===== config.mk =====
export PLATFORM = ihp-sg13g2
export DESIGN_NAME = instruction_c_align
export DESIGN_NICKNAME = d
export VERILOG_FILES = /design/src/rtl/instruction_c_align.sv
export SDC_FILE = /design/constraint.sdc
export NUM_CORES = 1
export LEC_CHECK = 0
export BUFFER_PORTS_ARGS = -buffer_cell sg13g2_buf_2
export CORE_MARGIN = 20
export CORE_UTILIZATION = 40
export CTS_CLUSTER_DIAMETER = 80
export DETAILED_ROUTE_END_ITERATION = 16
export PLACE_DENSITY_LB_ADDON = 0.15
export RECOVER_POWER = 100
export SETUP_SLACK_MARGIN = 0.05
export SYNTH_ARGS = -nofsm -noshare
export SYNTH_HDL_FRONTEND = slang
export SYNTH_SLANG_ARGS = --single-unit

===== constraint.sdc =====
create_clock -name iCLK -period 2 [get_ports iCLK]
set_input_delay 0.4 -clock iCLK [delete_from_list [all_inputs] [get_ports iCLK]]
set_output_delay 0.4 -clock iCLK [all_outputs]
set_load 0.02 [all_outputs]

===== src/rtl/instruction_c_align.sv =====
// Fetch/align front end: turns a stream of 32-bit fetch words into 16/32-bit
// (RVC-style) instructions through a 3-halfword buffer with flush redirect.
module instruction_c_align #(
  parameter logic [31:0] RESET_PC = 32'h0000_0000
) (
  input  logic        iCLK,
  input  logic        iRSTN,
  input  logic        iFLUSH,
  input  logic [31:0] iFLUSH_PC,
  output logic        oFETCH_REQ,
  output logic [31:0] oFETCH_ADDR,
  input  logic        iFETCH_VALID,
  input  logic [31:0] iFETCH_DATA,
  output logic        oIR_VALID,
  input  logic        iIR_READY,
  output logic [31:0] oIR,
  output logic [31:0] oIR_PC,
  output logic        oIR_IS_C
);

  localparam int DEPTH = 3;

  typedef enum logic [1:0] {F_IDLE, F_WAIT, F_DROP} fetchState_e;

  fetchState_e            state, stateNext;
  logic [DEPTH-1:0][15:0] hw, hwNext;
  logic [1:0]             count, countNext;
  logic [31:0]            pc, pcNext;
  logic [31:0]            fetchAddr, fetchAddrNext;
  logic                   skip, skipNext;

  logic       hw0IsC;
  logic       fire, append, reqGo;
  logic [1:0] consumed, rem, appended;

  assign hw0IsC = (hw[0][1:0] != 2'b11);

  always_ff @(posedge iCLK or negedge iRSTN) begin
    if (!iRSTN) begin
      state     <= F_IDLE;
      hw        <= '0;
      count     <= 2'd0;
      pc        <= RESET_PC;
      fetchAddr <= {RESET_PC[31:2], 2'b00};
      skip      <= RESET_PC[1];
    end else begin
      state     <= stateNext;
      hw        <= hwNext;
      count     <= countNext;
      pc        <= pcNext;
      fetchAddr <= fetchAddrNext;
      skip      <= skipNext;
    end
  end

  always_comb begin
    oIR_VALID = !iFLUSH && (((count >= 2'd1) && hw0IsC) || ((count >= 2'd2) && !hw0IsC));
    fire      = oIR_VALID && iIR_READY;
    // Request gated by reset so nothing leaves the block while iRSTN is low.
    reqGo     = iRSTN && !iFLUSH && (state == F_IDLE) && (count <= 2'd1);
    append    = !iFLUSH && (state == F_WAIT) && iFETCH_VALID;
    consumed  = fire ? (hw0IsC ? 2'd1 : 2'd2) : 2'd0;
    rem       = count - consumed;
    appended  = append ? (skip ? 2'd1 : 2'd2) : 2'd0;

    // Shift out consumed halfwords first, then append behind the survivors.
    hwNext = hw;
    for (int i = 0; i < DEPTH; i++) begin
      if (i + int'(consumed) < DEPTH) hwNext[i] = hw[i + int'(consumed)];
    end
    for (int i = 0; i < DEPTH; i++) begin
      if (append && (i == int'(rem)))
        hwNext[i] = skip ? iFETCH_DATA[31:16] : iFETCH_DATA[15:0];
      if (append && !skip && (i == int'(rem) + 1))
        hwNext[i] = iFETCH_DATA[31:16];
    end

    countNext     = rem + appended;
    pcNext        = pc + (fire ? (hw0IsC ? 32'd2 : 32'd4) : 32'd0);
    fetchAddrNext = reqGo ? fetchAddr + 32'd4 : fetchAddr;
    skipNext      = append ? 1'b0 : skip;

    stateNext = state;
    case (state)
      F_IDLE:  if (reqGo)        stateNext = F_WAIT;
      F_WAIT:  if (iFETCH_VALID) stateNext = F_IDLE;
      F_DROP:  if (iFETCH_VALID) stateNext = F_IDLE;
      default:                   stateNext = F_IDLE;
    endcase

    // A response still in flight at flush time must be swallowed in F_DROP.
    if (iFLUSH) begin
      countNext     = 2'd0;
      pcNext        = iFLUSH_PC;
      fetchAddrNext = {iFLUSH_PC[31:2], 2'b00};
      skipNext      = iFLUSH_PC[1];
      stateNext     = ((state != F_IDLE) && !iFETCH_VALID) ? F_DROP : F_IDLE;
    end
  end

  assign oFETCH_REQ  = reqGo;
  assign oFETCH_ADDR = {fetchAddr[31:2], 2'b00};
  assign oIR_PC      = pc;
  assign oIR_IS_C    = (count != 2'd0) && hw0IsC;
  assign oIR         = (count == 2'd0) ? 32'h0 :
                       hw0IsC ? {16'h0, hw[0]} : {hw[1], hw[0]};

endmodule


Word level (Yosys, flattened, before mapping)
Cells that the tools add are included.
Cells by class
  $add $sub $neg: 7
  equal/unequal tests: 9
  reductions and logical operators: 36
  magnitude comparators: 9
  muxes and demuxes: 37
Operators with widths (number)
  two-way mux 16 bit: 15
  two-way mux 32 bit: 5
  binary-select mux 16 bit (select 2 bit): 3
  less-than comparator 32 x 3 -> 1 bit (second input constant): 2
  adder 32 x 3 -> 32 bit: 1
  adder 32 x 3 -> 32 bit (second input constant): 1
  == test 2 x 32 -> 1 bit (first input constant): 1
  logical NOT 32 bit: 1
  logical AND 1 bit: 18
  two-way mux 2 bit: 9
  nonzero test 3 bit: 3
  nonzero test 2 bit: 4
  logical NOT 2 bit: 3
  less-than comparator 3 bit (second input constant): 2
  two-way mux 3 bit: 2
  == test 2 bit (first input constant): 2
  logical NOT 1 bit: 4
  one-hot mux 2 bit (2 select lines): 1
  adder 1 x 2 -> 3 bit (first input constant): 1
  adder 2 x 1 -> 3 bit (second input constant): 1
  adder 2 x 2 -> 3 bit (first input constant): 1
  == test 2 x 3 -> 1 bit (first input constant): 1
  less-than comparator 2 x 3 -> 1 bit (second input constant): 1
  inequality test 3 x 1 -> 1 bit (second input constant): 1
  other kinds (14): 15
Word-level totals
  output and inout bits: 99
  word-level logic and storage cells: 106
  flip-flop bits (word level): 117

Longest topological paths before layout
  depth in word-level cells: 14
  mapped depth: 11

Worst setup path before layout
OpenSTA, ideal clock, no wires.
  kind: input-to-reg
  from: in iFLUSH
  to: reg fetchAddr[23]
  path slack: 0.458 ns
  stages on the path: 8
  required time: 1.882 ns
  data arrival time: 1.424 ns
  setup time: 0.118 ns
  cells stage by stage: buf_8 -> nor3_2 -> nand4_1 -> or4_1 -> buf_4 -> nor4_2 -> xor2_1 -> mux2_1
On the way
  longest elaborated chain between the ends: 5
  elaborated cells between the ends (all ways): 6
  those cells by class: mux: 1; reduce/logical: 5
RTL lines
  start: declaration: RTL line 8  | input logic iFLUSH,
  logical NOT 1 bit: RTL line 60  | reqGo = iRSTN && !iFLUSH && (state == F_IDLE) && (count <= 2'd1);
  logical AND 1 bit (3 in a row): RTL line 60
  nonzero test 2 bit (no line)
  end signal: assignment: RTL line 44  | fetchAddr <= {RESET_PC[31:2], 2'b00};
  end signal: assignment: RTL line 51  | fetchAddr <= fetchAddrNext;
  end: declaration: RTL line 29  | logic [31:0] fetchAddr, fetchAddrNext;
Several ways; a longest one is shown, not always the timed one.
A chain may end at the register's enable or synchronous reset.

Final worst setup path
  from: reg hw[0] in the netlist's numbering
  to: out oIR[25]
On the way
  longest elaborated chain between the ends: 3
RTL lines
  start: declaration: RTL line 26  | logic [DEPTH-1:0][15:0] hw, hwNext;
  start signal: assignment: RTL line 48  | hw <= hwNext;
  inequality test 2 bit: RTL line 36  | assign hw0IsC = (hw[0][1:0] != 2'b11);
  two-way mux 32 bit: RTL line 106  | hw0IsC ? {16'h0, hw[0]} : {hw[1], hw[0]};
  two-way mux 32 bit: RTL line 105  | assign oIR = (count == 2'd0) ? 32'h0 :
  end: declaration: RTL line 16  | output logic [31:0] oIR,
No other way between the ends.

==> results.sh <==
export IMPL_fanout_violations=1
export IMPL_postCtsHoldBufs=0
export IMPL_start_kind="flip-flop"
export IMPL_cp_max_fo=8
export IMPL_grt_ovfl_total=0
export IMPL_portBuffers=165
export IMPL_power_leakage_uw=1.125
export IMPL_synth_seq_area_share_pct=41.45
export IMPL_worstReg2RegEnd="hw[39]"
export IMPL_synth_compound_area_share_pct=14.74
export IMPL_cpMostUsedCell="buf_1"
export IMPL_initial_core_util_pct=40.75
export IMPL_antenna_found_initial=0
export IMPL_fmax_mhz=555.1
export IMPL_yosysUniqueCellTypes=35
export IMPL_design_core_area_sq_mm=0.03336
export IMPL_hold_viol=0
export IMPL_wl_metal2_microns=17800
export IMPL_ff2ff_setup_slack_ns=0.22
export IMPL_cts_setup_buffers=0
export IMPL_avgSynthCellArea_sq_um=14.97
export IMPL_worstSetupPathType="flip-flop to output port"
export IMPL_synth_mux_area_share_pct=7.476
export IMPL_nFillCells=2033
export IMPL_cts_max_path_buffers=3
export IMPL_finClkSkew_ns=0.003378
export IMPL_final_area_sq_mm=0.01667
export IMPL_clkLatencyLatePin_ns=0.37
export IMPL_maxCapViolations=0
export IMPL_tightestPinTransition_ns=0.4964
export IMPL_hold_end="state[1]"
export IMPL_area_delta_synth_final_pct=22.64
export IMPL_diodes=0
export IMPL_r2r_cells=8
export IMPL_cp_slowest_cell="dfrbpq_1"
export IMPL_synth_xor_area_share_pct=5.767
export IMPL_routed_wl_microns=32990
export IMPL_gp_congestion=0.5674
export IMPL_firstDrtPassIters=4
export IMPL_avgRoutedWirePerCell_microns=27.88
export IMPL_nNetsFinal=1241
export IMPL_ys_ff_latch=115
export IMPL_grt_max_degree=17
export IMPL_setup_ws_ns=0.1986
export IMPL_arrival_ns=1.40
export IMPL_end_kind="output port"
export IMPL_dpl_hpwl_microns=26560
export IMPL_drive_gt1_share_pct=10.74
export IMPL_multiInputGateArea_sq_mm=0.006829
export IMPL_timing_rr_start="hw[0]"
export IMPL_hold_slack_ns=0.1811
export IMPL_synthTopCellsByArea="dfrbpq_1, mux2_1, a21oi_1, nand2_1, o21ai_1"
export IMPL_crit_path_max_incr_delay_ns=0.26
export IMPL_post_dp_cell_area_sq_mm=0.01536
export IMPL_hold_depth=2
export IMPL_cts_clk_slew_worst_paths_ns=0.02
export IMPL_grt_pass1_wl_microns=50570
export IMPL_cts_sinks=115
export IMPL_n_tap_cell=0
export IMPL_power_total_uw=8174
export IMPL_grt_use_total_pct=8.720
export IMPL_die_w_microns=224.3
export IMPL_relSlewSlack_pct=80.20
export IMPL_period_share_pct=90.07
export IMPL_drtIter0Drc=356
export IMPL_synth_comb_area_leader="simple AND/OR/NAND/NOR gates"
export IMPL_worst_hold_path_type="input pin to flip-flop"
export IMPL_netlist_area_sq_mm=0.01359
export IMPL_cp_cell_sequence="nand2_1 -> buf_1 -> buf_1 -> nor3_1 -> buf_1"
export IMPL_powerDensity_mw_per_mm2=490.4
export IMPL_numCtsBuffers=49
export IMPL_tns_ns=0
export IMPL_htreeDepth=5
export IMPL_place_ws_ns=0.1407
export IMPL_vias=7103
export IMPL_yosysTopAreaCell="dfrbpq_1"
export IMPL_ir_drop_v=0.01589
export IMPL_cts_tree="built"
export IMPL_seqCellArea_sq_mm=0.005634
export IMPL_grt_setup_unrepaired="no"
export IMPL_route_detailed_drc=0
export IMPL_fin_crit_ns=1.801
export IMPL_yosys_area_share_simple_pct=22.83
export IMPL_wl_metal3_microns=14370
export IMPL_die_area_sq_mm=0.05033
export IMPL_status="finished with violations"
export IMPL_rows=48
export IMPL_required_ns=1.60
export IMPL_hp_start="iFETCH_VALID"
export IMPL_ys_warn_count=1
export IMPL_violations="max-fanout violations"
export IMPL_drtAntennaViolNets=0
export IMPL_via_per_inst=6.004
export IMPL_die_h_microns=224.3
export IMPL_wl_metal4_microns=816
export IMPL_slew_violations=0
export IMPL_syn_inst=908
export IMPL_ios=168
export IMPL_grt_pass1_vias=7184
export IMPL_final_setup_viol_count=0
export IMPL_cts_root_buf="buf_8"
export IMPL_yosys_area_top_type_share_pct=41.45
-- critical path, delay by kind of cell, from the launching register on --
kind / cells / cell delay [ns]
DFF: 1 / 0.26
buffers and inverters: 3 / 0.49
and+or+nand+nor: 2 / 0.27
-- flip-flops by register name, summed over array words and instances, names as in the netlist --
name       count
state          2
hw            48
oIR_PC        32
count          2
skip           1
fetchAddr     30
-- through the flow --
step	instances	utilization, %
2_1_floorplan	909	-
3_3_place_gp	1121	46.05
3_5_place_dp	1121	46.05
4_1_cts	1183	50.78
5_1_grt	1183	49.97
6_report	1183	49.97
-- power by group --
part           switching [uW]  internal, uW
registers                 188          3520
clock network             924          2380
logic                     656           505
-- synthesized netlist by cell type (all sizes together) --
master,instances
or4,2
a221oi,34
dfrbpq,115
nor2b,25
tielo,1
or3,13
a22oi,10
inv,66
nor2,53
nand2,94
nor3,37
and3,2
buf,75
xnor2,29
or2,11
nor4,15
o21ai,57
nand4,13
mux2,56
and4,3
xor2,25
a21oi,94
nand2b,31
nand3,38
a21o,2
and2,5
nand3b,2
-- how the worst max path moves through the flow --
stage                     startpoint            end  slack, ns  depth (start not counted)
after CTS                      hw[0]         hw[29]       0.18                          8
after floorplan               iFLUSH  fetchAddr[23]       0.46                          8
after detailed placement   iIR_READY         hw[29]       0.14                          8
after global placement     iIR_READY         hw[29]       0.13                          8
after global routing           hw[0]         hw[39]       0.06                          8
final                          hw[0]        oIR[25]       0.20                          5
-- final cells by class --
cell class                 count  share of cell area, %
multi-input combinational    651                  40.97
tie                            2                0.08708
sequential                   115                  33.80
timing repair buffer         287                  13.54
clock buffer                  49                  9.024
inverter                      66                  2.155
clock inverter                13                 0.4245
-- cells by family (layout without fill, tap and decap cells) --
logic type	after synthesis	in the layout
DFF	115	115
buffers and inverters	141	415
AOI/OAI and AO/OA	197	197
and+or+nand+nor	344	344
muxes	56	56
xor gates and xnor gates	54	54
other	1	2
-- routing by layer --
| layer | global-route usage (%) | share of wire (%) |
|---|---|---|
| Metal3 | 13.78 | 44 |
| Metal5 | 0 | 0.0061 |
| Metal4 | 0.09557 | 2.5 |
| Metal2 | 21.88 | 54 |
-- cells in the final DEF, fill, tap and decap left out, types with 2 or more instances in the layout --
master	netlist	layout
buf_2	19	69
a22oi_1	10	10
a221oi_1	34	34
and2_1	5	5
buf_8	3	36
inv_1	66	79
xor2_1	25	25
buf_16	0	16
nand3_1	38	38
nor2_1	52	52
buf_1	45	215
or3_1	13	13
nor4_1	11	15
a21o_1	2	2
nand2_1	94	94
or4_1	2	2
or2_1	11	11
nand2b_1	31	31
and3_1	2	2
dfrbpq_1	115	115
nand4_1	13	13
mux2_1	56	56
o21ai_1	57	57
nand3b_1	2	2
nor3_2	8	4
tielo	1	2
nor2b_1	24	25
xnor2_1	29	29
and4_1	3	3
nor3_1	29	33
a21oi_1	93	93
-- what timing repair did --
item	in CTS	in global routing
setup endpoints to repair	8	2
gates resized for setup	1	1
pin swaps	0	0
Note: power is estimated with default switching activity, not from simulation.
